## src/rtl/stepper_pkg.sv

```systemverilog
// rtl/stepper_pkg.sv - state encoding and default parameters for the stepper ramp controller
package stepper_pkg;

  typedef enum logic [2:0] {
    ST_IDLE,
    ST_SETUP,
    ST_ACCEL,
    ST_CRUISE,
    ST_DECEL
  } state_t;

  localparam int DEF_N_IR          = 3;
  localparam bit DEF_IR_ACTIVE_LOW = 1'b1;
  localparam int DEF_PERIOD_W      = 16;
  localparam int DEF_MAX_PERIOD    = 1500;
  localparam int DEF_MIN_PERIOD    = 300;
  localparam int DEF_RAMP_DEC      = 20;
  localparam int DEF_PULSE_W       = 50;
  localparam int DEF_DIR_SETUP     = 100;
  localparam int DEF_CNT_W         = 32;

endpackage

```

## src/rtl/ir_sync_edge.sv

```systemverilog
// rtl/ir_sync_edge.sv - two-flop synchroniser with polarity normalisation and edge detect
module ir_sync_edge #(
  parameter int N          = 3,
  parameter bit ACTIVE_LOW = 1'b1
) (
  input  logic         clk,
  input  logic         rst_n,
  input  logic [N-1:0] pin,
  output logic [N-1:0] level,
  output logic [N-1:0] rise,
  output logic [N-1:0] fall
);

  // Raw pin value that means "sensor not active"; the sync flops reset to it.
  localparam logic [N-1:0] IDLE_PIN = ACTIVE_LOW ? {N{1'b1}} : {N{1'b0}};

  logic [N-1:0] s1, s2, level_q;

  always_ff @(posedge clk or negedge rst_n) begin
    if (!rst_n) begin
      s1      <= IDLE_PIN;
      s2      <= IDLE_PIN;
      level_q <= '0;
    end else begin
      s1      <= pin;
      s2      <= s1;
      level_q <= level;
    end
  end

  assign level = s2 ^ IDLE_PIN;
  assign rise  = level & ~level_q;
  assign fall  = ~level & level_q;

endmodule

```

## src/rtl/stepper_ramp_ctrl.sv

```systemverilog
// rtl/stepper_ramp_ctrl.sv - trapezoidal-ramp stepper pulse generator with limit and mark sensing
module stepper_ramp_ctrl
  import stepper_pkg::*;
#(
  parameter int N_IR          = DEF_N_IR,
  parameter bit IR_ACTIVE_LOW = DEF_IR_ACTIVE_LOW,
  parameter int PERIOD_W      = DEF_PERIOD_W,
  parameter int MAX_PERIOD    = DEF_MAX_PERIOD,
  parameter int MIN_PERIOD    = DEF_MIN_PERIOD,
  parameter int RAMP_DEC      = DEF_RAMP_DEC,
  parameter int PULSE_W       = DEF_PULSE_W,
  parameter int DIR_SETUP     = DEF_DIR_SETUP,
  parameter int CNT_W         = DEF_CNT_W
) (
  input  logic             CLK,
  input  logic             RSTn,
  input  logic [N_IR-1:0]  IR,
  input  logic             start,
  input  logic             stop,
  input  logic             dir_in,
  output logic             STEP,
  output logic             DIR,
  output logic             EN,
  output logic             busy,
  output logic             fault,
  output logic [CNT_W-1:0] position,
  output logic             mark
);

  localparam logic [PERIOD_W-1:0] P_MAX     = PERIOD_W'(MAX_PERIOD);
  localparam logic [PERIOD_W-1:0] P_MIN     = PERIOD_W'(MIN_PERIOD);
  localparam logic [PERIOD_W-1:0] P_DEC     = PERIOD_W'(RAMP_DEC);
  localparam logic [PERIOD_W-1:0] P_ONE     = PERIOD_W'(1);
  localparam logic [PERIOD_W-1:0] SETUP_CNT = PERIOD_W'(DIR_SETUP - 1);
  localparam logic [PERIOD_W-1:0] PULSE_CNT = PERIOD_W'(PULSE_W - 1);
  localparam logic [PERIOD_W:0]   ACC_FLOOR = (PERIOD_W+1)'(MIN_PERIOD + RAMP_DEC);
  localparam logic [CNT_W-1:0]    POS_ONE   = CNT_W'(1);
  localparam logic [N_IR-1:0]     MARK_MASK = ~(N_IR'(1) | (N_IR'(1) << (N_IR - 1)));

  state_t              state;
  logic [PERIOD_W-1:0] period, cnt, hcnt;
  logic                last;

  logic [N_IR-1:0]     ir_lvl, ir_rise, ir_fall;
  logic                lim_fwd, lim_rev, lim_travel, rise_due, pulse_end;
  logic [PERIOD_W-1:0] cur_p, acc_next, dec_next;
  logic [PERIOD_W:0]   dec_sum;
  logic                acc_min, dec_last;
  logic                unused_ir;

  ir_sync_edge #(
    .N          (N_IR),
    .ACTIVE_LOW (IR_ACTIVE_LOW)
  ) u_ir (
    .clk   (CLK),
    .rst_n (RSTn),
    .pin   (IR),
    .level (ir_lvl),
    .rise  (ir_rise),
    .fall  (ir_fall)
  );

  assign unused_ir = ^{ir_fall, ir_lvl & MARK_MASK};

  // Ramp arithmetic is done one bit wider so neither direction can wrap.
  always_comb begin
    lim_fwd    = ir_lvl[N_IR-1];
    lim_rev    = ir_lvl[0];
    lim_travel = DIR ? lim_fwd : lim_rev;
    rise_due   = (cnt == '0) && !last;
    pulse_end  = STEP && (hcnt == '0);
    cur_p      = (state == ST_SETUP) ? P_MAX : period;
    acc_min    = {1'b0, cur_p} <= ACC_FLOOR;
    acc_next   = acc_min ? P_MIN : cur_p - P_DEC;
    dec_sum    = {1'b0, cur_p} + {1'b0, P_DEC};
    dec_last   = dec_sum >= {1'b0, P_MAX};
    dec_next   = dec_last ? P_MAX : dec_sum[PERIOD_W-1:0];
  end

  always_ff @(posedge CLK or negedge RSTn) begin
    if (!RSTn) begin
      state    <= ST_IDLE;
      STEP     <= 1'b0;
      DIR      <= 1'b0;
      EN       <= 1'b0;
      busy     <= 1'b0;
      fault    <= 1'b0;
      mark     <= 1'b0;
      position <= '0;
      period   <= P_MAX;
      cnt      <= '0;
      hcnt     <= '0;
      last     <= 1'b0;
    end else begin
      mark <= |(ir_rise & MARK_MASK);
      if (cnt != '0) cnt <= cnt - P_ONE;
      // A started pulse always runs its full width, even after motion is aborted.
      if (STEP) begin
        if (hcnt == '0) STEP <= 1'b0;
        else            hcnt <= hcnt - P_ONE;
      end

      if (state == ST_IDLE) begin
        if (start && !stop) begin
          if (dir_in ? lim_fwd : lim_rev) begin
            fault <= 1'b1;
          end else begin
            DIR   <= dir_in;
            EN    <= 1'b1;
            busy  <= 1'b1;
            fault <= 1'b0;
            last  <= 1'b0;
            cnt   <= SETUP_CNT;
            state <= ST_SETUP;
          end
        end
      end else if (lim_travel) begin
        state <= ST_IDLE;
        EN    <= 1'b0;
        busy  <= 1'b0;
        fault <= 1'b1;
      end else if (last && pulse_end) begin
        state <= ST_IDLE;
        EN    <= 1'b0;
        busy  <= 1'b0;
      end else begin
        if (rise_due) begin
          STEP     <= 1'b1;
          hcnt     <= PULSE_CNT;
          cnt      <= cur_p - P_ONE;
          position <= DIR ? position + POS_ONE : position - POS_ONE;
          case (state)
            ST_DECEL: begin
              period <= dec_next;
              last   <= dec_last;
            end
            ST_CRUISE: period <= P_MIN;
            default: begin
              period <= acc_next;
              state  <= acc_min ? ST_CRUISE : ST_ACCEL;
            end
          endcase
        end
        // The rise on this edge still used the old ramp direction.
        if (stop && (state == ST_ACCEL || state == ST_CRUISE)) state <= ST_DECEL;
      end
    end
  end

endmodule

```

## config.mk

```make
export PLATFORM = ihp-sg13g2
export DESIGN_NAME = stepper_ramp_ctrl
export DESIGN_NICKNAME = d
export VERILOG_FILES = /design/src/rtl/stepper_pkg.sv /design/src/rtl/ir_sync_edge.sv /design/src/rtl/stepper_ramp_ctrl.sv
export SDC_FILE = /design/constraint.sdc
export NUM_CORES = 1
export LEC_CHECK = 0
export BUFFER_PORTS_ARGS = -buffer_cell sg13g2_buf_2
export CAP_MARGIN = 20
export CORE_MARGIN = 20
export CORE_UTILIZATION = 50
export CTS_CLUSTER_SIZE = 8
export DETAILED_ROUTE_END_ITERATION = 7
export PLACE_DENSITY = 0.7
export SYNTH_ARGS = -nofsm -noshare
export SYNTH_HDL_FRONTEND = slang
export SYNTH_SLANG_ARGS = --single-unit
export TNS_END_PERCENT = 100
```

## constraint.sdc

```tcl
create_clock -name CLK -period 2 [get_ports CLK]
set_input_delay 0.4 -clock CLK [delete_from_list [all_inputs] [get_ports CLK]]
set_output_delay 0.4 -clock CLK [all_outputs]
set_load 0.02 [all_outputs]
```

==> results.json, run 1 <==
{
  "routed_wl_mm": 20.5,
  "cts-root-buf": "buf_8",
  "syn_area_mm2": 0.0109,
  "cts_setup_buffers": 0,
  "worst_pin_slew_ns": 0.420,
  "vias": 5287,
  "synth_top_area_share_pct": 43.2,
  "cts_resized": 0,
  "nets": 791,
  "clk_latency_ns": 0.30,
  "timing.fmax_ghz": 0.550,
  "synth_commonest_cells": "dfrbpq_1 (96), o21ai_1 (78), nand2_1 (61)",
  "syn_to_final_growth_pct": 9.42,
  "wl_metal3_mm": 9.51,
  "finClkSkew_ns": 0.00422,
  "setup_tns_ns": 0,
  "reg2reg_depth": 9,
  "gp_congestion": 0.513,
  "clkSlewWorstSetupHoldPaths_ns": 0.03,
  "critPathMaxFanout": 8,
  "wl_metal4_um": 699,
  "drv_fanout": 1,
  "dieArea_mm2": 0.0352,
  "fin_area_mm2": 0.0119,
  "finalMaxSlewViolations": 0,
  "min_to": "u_ir.s2[2]",
  "synth_seq_cells": 96,
  "drc": 0,
  "min_path_type": "reg2reg",
  "yosysWarnings": 1,
  "rsz0062_at_grt": "false",
  "seq_area_frac_synth_pct": 43.2,
  "diodes": 0,
  "peakVddDrop_uv": 18900,
  "hp-start": "u_ir.s1[2]",
  "cts.sinks": 96,
  "power_density_mw_per_mm2": 603,
  "period_share_pct": 90.9,
  "cts_made_buffers": 17,
  "rrSetupSlack_ns": 0.18,
  "htree_num_levels": 4,
  "wl_per_cell_um": 26.2,
  "violations": "fanout limit",
  "die_x_um": 188,
  "slowest_delay_ns": 0.23,
  "track_usage_pct": 7.96,
  "path_cells": "nor4_2 > and3_1 > and3_1 > nand2_1 > buf_1 > buf_1 > nor3_1 > a22oi_1 > o21ai_1",
  "synthCells": 716,
  "cp_slowest_cell": "nor4_2",
  "wl_metal2_mm": 10.3,
  "arrival_ns": 1.98,
  "finalHoldViolations": 0,
  "drtPass1Iterations": 4,
  "final_antenna_net_count": 0,
  "dieHeight_um": 188,
  "placed_cell_area_mm2": 0.0112,
  "avgViaCountPerCell": 6.77,
  "cts_tree": "done",
  "maxCapViolCount": 0,
  "critPathBufInv": 2,
  "highest_layer": "Metal4",
  "worst_setup_path_end_kind": "flip-flop",
  "first_global_vias": 5379,
  "drtIter0Drc": 320,
  "r2r-start": "cnt[0]",
  "synthFlopType": "dfrbpq_1",
  "taps": 0,
  "final_layout_size_suffix_gt1_share_pct": 9.86,
  "grt_pass1_wl_mm": 33.3,
  "syn_nets": 724,
  "core_mm2": 0.0212,
  "ys_types": 38,
  "dp_hpwl_mm": 16.0,
  "crit_start": "cnt[0]",
  "critPathKind": "reg2reg",
  "r2r_end": "period[9]",
  "ioPinCount": 46,
  "ctsHoldBuffers": 0,
  "antenna_found_initial": 0,
  "num_rows": 38,
  "required_ns": 2.16,
  "yosysTopAreaCell": "dfrbpq_1",
  "worstSetupStartpointType": "flip-flop",
  "relSlewSlack_pct": 83.3,
  "io_buffers": 45,
  "syn_avg_cell_area_um2": 15.2,
  "total_power_uw": 7190,
  "synth.most_common_cell": "dfrbpq_1",
  "setup_violations": 0,
  "grt_overflow": 0,
  "synthTopCellsByArea": "dfrbpq_1 (43%), o21ai_1 (6.5%), xnor2_1 (4.7%), a21oi_1 (4.1%), nand2_1 (4.1%)",
  "start_util_pct": 51.5,
  "clockBufferDepth": 2,
  "period_minus_slack_ns": 1.82,
  "status": "finished with violations",
  "p_leak_uw": 0.637,
  "grt_start_max_net_pins": 17,
  "critPathTopFamily": "simple AND/OR/NAND/NOR gates",
  "min_path_cells": 0
}
==> logic make-up (layout without fill, tap and decap cells) <==
group	Yosys count	in the layout	synth area share, %
and+or+nand+nor	318	318	26.9
AOI/OAI and AO/OA	150	150	13.4
DFF	96	96	43.2
muxes	10	10	1.85
buffers and inverters	79	144	6.38
xor gates and xnor gates	63	63	8.39
==> registers in the layout, indices dropped and copies added (netlist names) <==
name and flops:
busy 1, u_ir.s2 3, fault 1, hcnt 16, cnt 16, last 1, state 3, period 16
DIR 1, mark 1, STEP 1, u_ir.level_q 1, position 32, u_ir.s1 3
==> area by class of cell <==
type	instances	area, um2
Fill cell	1195	9240
Multi-Input combinational cell	541	5500
Sequential cell	96	4700
Timing Repair Buffer	105	851
Clock buffer	17	749
Inverter	22	122
==> worst reg2reg max path: stages (launching register included) <==
cell	delay, ns
dfrbpq_1	0.22
nor4_2	0.23
and3_1	0.23
and3_1	0.19
nand2_1	0.12
buf_1	0.22
buf_1	0.16
nor3_1	0.14
a22oi_1	0.09
o21ai_1	0.08
==> cell usage in the layout, fill, tap and decap left out, types with 12 or more instances in the layout <==
cell and n:
nor2_1 59, buf_16 16, nor4_1 20, buf_2 49, dfrbpq_1 96, buf_1 56, a21oi_1 49, o21ai_1 78
xor2_1 28, nor3_1 30, nand2b_1 22, nand3_1 29, or2_1 12, xnor2_1 35, inv_1 21, and2_1 18
nand2_1 61
==> stage by stage <==
step	instances	util (%)	worst slack, ns	hold WS (ns)
finish	781	56.3	0.182	0.193
global route	781	56.3	0.0384	0.175
CTS	781	56.3	0.211	0.186
detailed placement	764	52.8	0.236	0.187
global placement	764	52.8	0.340	0.186
floorplan	716	-	0.431	0.184
==> power breakdown <==
| part | internal, uW | switching [uW] |
|---|---|---|
| Combinational | 835 | 1260 |
| Clock | 1200 | 565 |
| Sequential | 3080 | 245 |
| Total | 5110 | 2070 |
==> per-layer routing <==
metal | GRT usage, % | up-vias
Metal1 | - | 2698
Metal5 | 0 | -
Metal2 | 19.2 | 2431
Metal3 | 13.3 | 158
Metal4 | 0 | 0
==> worst max path at each step <==
stage	end	slack (ns)	cells past startpoint
3_3_place_gp	hcnt[6]	0.34	7
2_1_floorplan	position[20]	0.43	9
6_report	period[9]	0.18	9
5_1_grt	period[9]	0.04	8
4_1_cts	period[9]	0.21	9
3_5_place_dp	period[9]	0.24	8
No activity file was read; power rests on OpenSTA's default activity.
==> run 2, diff against run 1 <==
==> constraint.sdc (replaced) <==
create_clock -name CLK -period 2 [get_ports CLK]
set_input_delay 0.1 -clock CLK [delete_from_list [all_inputs] [get_ports CLK]]
set_output_delay 0.1 -clock CLK [all_outputs]
set_load 0.02 [all_outputs]
==> results.json, run 2 (same netlist as run 1, synthesis figures left out) <==
{
  "cts_tree": "done",
  "violations": "fanout limit",
  "cts.sinks": 96,
  "syn_to_final_growth_pct": 10.2,
  "power_density_mw_per_mm2": 598,
  "track_usage_pct": 8.00,
  "antenna_found_initial": 0,
  "io_buffers": 45,
  "critPathKind": "reg2reg",
  "regMostFlops": "position",
  "stdcell_count": 787,
  "total_power_uw": 7170,
  "core_mm2": 0.0212,
  "grt_overflow": 0,
  "start_util_pct": 51.5,
  "fin_area_mm2": 0.0120,
  "cts-root-buf": "buf_8",
  "grt_pass1_wl_mm": 33.4,
  "final_antenna_net_count": 0,
  "timing.fmax_ghz": 0.546,
  "rsz0062_at_grt": "false",
  "cp_common_cell": "mux2_1",
  "path_cells": "mux2_1 > nor3_1 > nand2_1 > buf_1 > nor2_1 > mux2_1 > xor2_1",
  "largest_register_ffs": 32,
  "period_minus_slack_ns": 1.83,
  "critPathTopFamily": "simple AND/OR/NAND/NOR gates",
  "taps": 0,
  "drc": 0,
  "period_share_pct": 91.6,
  "grt_start_max_net_pins": 17,
  "min_path_type": "in2async",
  "nets": 797,
  "slowest_delay_ns": 0.36,
  "place_worst_setup_slack_ns": 0.144,
  "seqCellArea_mm2": 0.00470,
  "worstSetupStartpointType": "flip-flop",
  "placed_cell_area_mm2": 0.0112,
  "finClkSkew_ns": 0.0118,
  "pwr-share-seq_pct": 46.3,
  "finalHoldViolations": 0,
  "peakVddDrop_uv": 5900,
  "critPathBufInv": 1,
  "ioPinCount": 46,
  "fill_cells": 1145,
  "first_global_vias": 5301,
  "clk_latency_ns": 0.31,
  "p_clk_share_pct": 24.5,
  "worst_setup_path_end_kind": "flip-flop",
  "vias": 5279,
  "multi_input_area_mm2": 0.00550,
  "clkSlewWorstSetupHoldPaths_ns": 0.03,
  "setup_violations": 0,
  "required_ns": 2.18,
  "cp_slowest_cell": "nand2_1",
  "drtPass1Iterations": 4,
  "arrival_ns": 2.01,
  "num_rows": 38,
  "critPathMaxFanout": 7,
  "diodes": 0,
  "final_cell_mix": "dfrbpq_1 (96), o21ai_1 (78), nand2_1 (61)",
  "relSlewSlack_pct": 83.4,
  "p_sw_share_pct": 28.7,
  "cts_resized": 0,
  "p_leak_uw": 0.644,
  "status": "finished with violations",
  "final_common_cell": "dfrbpq_1",
  "setup_tns_ns": 0,
  "dieArea_mm2": 0.0352,
  "drtIter0Drc": 317,
  "wl_per_cell_um": 26.4,
  "clockBufferDepth": 2,
  "dieHeight_um": 188,
  "final_layout_size_suffix_gt1_share_pct": 9.91,
  "cts_made_buffers": 17,
  "dp_hpwl_mm": 16.2,
  "pwr-share-comb_pct": 29.2,
  "finalMaxSlewViolations": 0,
  "routed_wl_mm": 20.8,
  "die_x_um": 188,
  "gp_congestion": 0.520,
  "dp_cells": 766,
  "avgViaCountPerCell": 6.71,
  "setup_slack_ns": 0.168,
  "worst_pin_slew_ns": 0.415,
  "maxCapViolCount": 0,
  "switching_power_uw": 2060,
  "internal-power_uw": 5120,
  "drv_fanout": 1,
  "htree_num_levels": 4
}
==> run 2: final timing paths <==
| path | startpoint | endpoint | slack (ns) | cells past startpoint |
|---|---|---|---|---|
| min | RSTn | hcnt[13] | 0.06 | 1 |
| max | DIR | position[30] | 0.17 | 7 |
| max reg2reg | DIR | position[30] | 0.17 | 7 |
| min reg2reg | u_ir.s1[2] | u_ir.s2[2] | 0.19 | 0 |
| min in group CLK | stop | state[2] | 0.08 | 4 |
| max in group asynchronous | RSTn | position[27] | 1.38 | 4 |
==> run 2: layer usage <==
metal	GRT usage [%]	vias up	wire length, um
Metal1	-	2703	-
Metal4	0.189	0	690
Metal3	13.4	147	9510
Metal5	0	-	0
Metal2	19.0	2429	10600
==> run 2: timing repair <==
action | in CTS | in global routing
setup buffers | 0 | 0
endpoints found under the hold margin | 4 | 0
hold buffers | 4 | 0
endpoints found under the setup margin | 0 | 0
==> run 2: metrics by stage <==
| step | hold WS [ns] | util [%] |
|---|---|---|
| detailed placement | 0.187 | 52.9 |
| finish | 0.0551 | 56.7 |
| global route | 0.0630 | 56.7 |
| global placement | 0.187 | 52.9 |
| floorplan | 0.151 | - |
| CTS | 0.0589 | 56.7 |
==> run 2: cell type report <==
| type | count | area share [%] |
|---|---|---|
| Sequential cell | 96 | 39.2 |
| Timing Repair Buffer | 111 | 7.77 |
| Inverter | 22 | 1.01 |
| Multi-Input combinational cell | 541 | 45.8 |
| Clock buffer | 17 | 6.24 |
==> run 2: power groups by stage <==
stage          registers [uW]  clock network (uW)  logic, uW
2_1_floorplan            3290                   0       1590
3_3_place_gp             3330                   0       2040
3_5_place_dp             3350                   0       2050
4_1_cts                  3320                1790       2070
5_1_grt                  3360                1860       2310
6_report                 3330                1760       2090
==> run 3, diff against run 2 <==
==> constraint.sdc (replaced) <==
create_clock -name CLK -period 2 [get_ports CLK]
set_input_delay 0 -clock CLK [delete_from_list [all_inputs] [get_ports CLK]]
set_output_delay 0 -clock CLK [all_outputs]
set_load 0.02 [all_outputs]
==> results.json, run 3 (same netlist as run 1, synthesis figures left out) <==
{
  "placed_cell_area_mm2": 0.0112,
  "multi_input_area_mm2": 0.00551,
  "rsz0062_at_grt": "false",
  "seqCellArea_mm2": 0.00470,
  "taps": 0,
  "setup_tns_ns": 0,
  "power_density_mw_per_mm2": 599,
  "finalHoldViolations": 0,
  "path_cells": "nand4_1 > or2_1 > a221oi_1 > a21oi_2 > nand3b_1 > a221oi_1 > xor2_1",
  "worst_setup_path_end_kind": "flip-flop",
  "setup_violations": 0,
  "drv_fanout": 1,
  "track_usage_pct": 7.97,
  "wl_metal3_mm": 9.23,
  "critPathBufInv": 0,
  "final_layout_size_suffix_gt1_share_pct": 9.75,
  "clkSlewWorstSetupHoldPaths_ns": 0.03,
  "htree_num_levels": 4,
  "grt_overflow": 0,
  "nets": 800,
  "final_common_cell": "dfrbpq_1",
  "grt_start_max_net_pins": 17,
  "drc": 0,
  "critPathKind": "reg2reg",
  "critPathMaxFanout": 8,
  "period_share_pct": 87.0,
  "wl_metal4_um": 604,
  "timing.fmax_ghz": 0.575,
  "slowest_delay_ns": 0.29,
  "clockBufferDepth": 2,
  "start_util_pct": 51.5,
  "drtIter0Drc": 300,
  "core_mm2": 0.0212,
  "dieHeight_um": 188,
  "period_minus_slack_ns": 1.74,
  "clk_latency_ns": 0.31,
  "cp_slowest_cell": "a221oi_1",
  "finalMaxSlewViolations": 0,
  "switching_power_uw": 2080,
  "maxCapViolCount": 0,
  "pwr-share-comb_pct": 29.6,
  "fin_area_mm2": 0.0121,
  "cp_common_cell": "a221oi_1",
  "die_x_um": 188,
  "internal-power_uw": 5140,
  "drtPass1Iterations": 5,
  "first_global_vias": 5282,
  "largest_register_ffs": 32,
  "cts.sinks": 96,
  "hold_ws_ns": 0.130,
  "antenna_found_initial": 0,
  "critPathTopFamily": "compound AO/OA/AOI/OAI gates",
  "peakVddDrop_uv": 6770,
  "io_buffers": 45,
  "min_path_type": "in2async",
  "wl_per_cell_um": 26.1,
  "dieArea_mm2": 0.0352,
  "vias": 5265,
  "diodes": 0,
  "pwr-share-seq_pct": 46.2,
  "p_sw_share_pct": 28.8,
  "required_ns": 2.17,
  "gp_congestion": 0.517,
  "routed_wl_mm": 20.6,
  "regMostFlops": "position",
  "worstSetupStartpointType": "flip-flop",
  "p_leak_uw": 0.638,
  "status": "finished with violations",
  "wl_metal2_mm": 10.8,
  "syn_to_final_growth_pct": 10.6,
  "relSlewSlack_pct": 82.5,
  "cts-root-buf": "buf_8",
  "ioPinCount": 46,
  "final_antenna_net_count": 0,
  "finClkSkew_ns": 0.0256,
  "violations": "fanout limit",
  "final_cell_mix": "dfrbpq_1 (96), o21ai_1 (78), buf_1 (61)",
  "grt_pass1_wl_mm": 33.2,
  "worst_pin_slew_ns": 0.439,
  "dp_hpwl_mm": 16.1,
  "fill_cells": 1157,
  "num_rows": 38,
  "arrival_ns": 1.90,
  "cts_tree": "done",
  "cts_made_buffers": 17,
  "p_clk_share_pct": 24.2,
  "avgViaCountPerCell": 6.66
}
## run 3: cell count changes in the layout (fill, tap and decap cells not counted), sizes merged
cell,delta
dlygate4sd3,+2
buf,+1
## run 3: per-stage QoR
stage               utilization, %  setup WS [ns]  std cells  total power (uW)
floorplan                        -          0.431        716              4880
global placement              52.8          0.282        765              5370
detailed placement            52.8          0.205        765              5410
CTS                           56.8          0.160        788              7200
global route                  57.0         0.0800        790              7590
finish                        57.0          0.260        790              7220
## run 3: final cells by class
| cell class | instances | share of cell area, % |
|---|---|---|
| Multi-Input combinational cell | 541 | 45.7 |
| Inverter | 22 | 1.01 |
| Clock buffer | 17 | 6.22 |
| Timing Repair Buffer | 114 | 8.07 |
| Sequential cell | 96 | 39.0 |
## run 3: routing by layer
layer | global-route usage, % | vias to the layer above | share of wire [%]
Metal3 | 12.7 | 132 | 45
Metal2 | 20.0 | 2418 | 52
Metal5 | 0 | - | 0.092
Metal4 | 0 | 2 | 2.9
Metal1 | - | 2713 | -
## run 3: worst paths after layout
kind,start,to,slack (ns),depth (start not counted)
setup / recovery,position[4],position[20],0.26,7
hold / removal,RSTn,period[13],0.13,2
setup reg to reg,position[4],position[20],0.26,7
hold reg to reg,u_ir.s1[2],u_ir.s2[2],0.19,0
max in group asynchronous,RSTn,cnt[0],1.41,4
min in group CLK,IR[1],u_ir.s1[1],0.16,3
## run 3: what timing repair did
item | in CTS | in global routing
setup buffers | 0 | 2
resized for setup | 0 | 3
hold buffers | 6 | 0
endpoints found under the hold margin | 6 | 0
setup endpoints to repair | 0 | 12
## run 3: power by group through the flow
stage               clock network (uW)  registers [uW]  logic [uW]
floorplan                            0            3290        1590
global placement                     0            3340        2030
detailed placement                   0            3350        2060
CTS                               1780            3330        2090
global route                      1870            3360        2350
finish                            1750            3330        2140
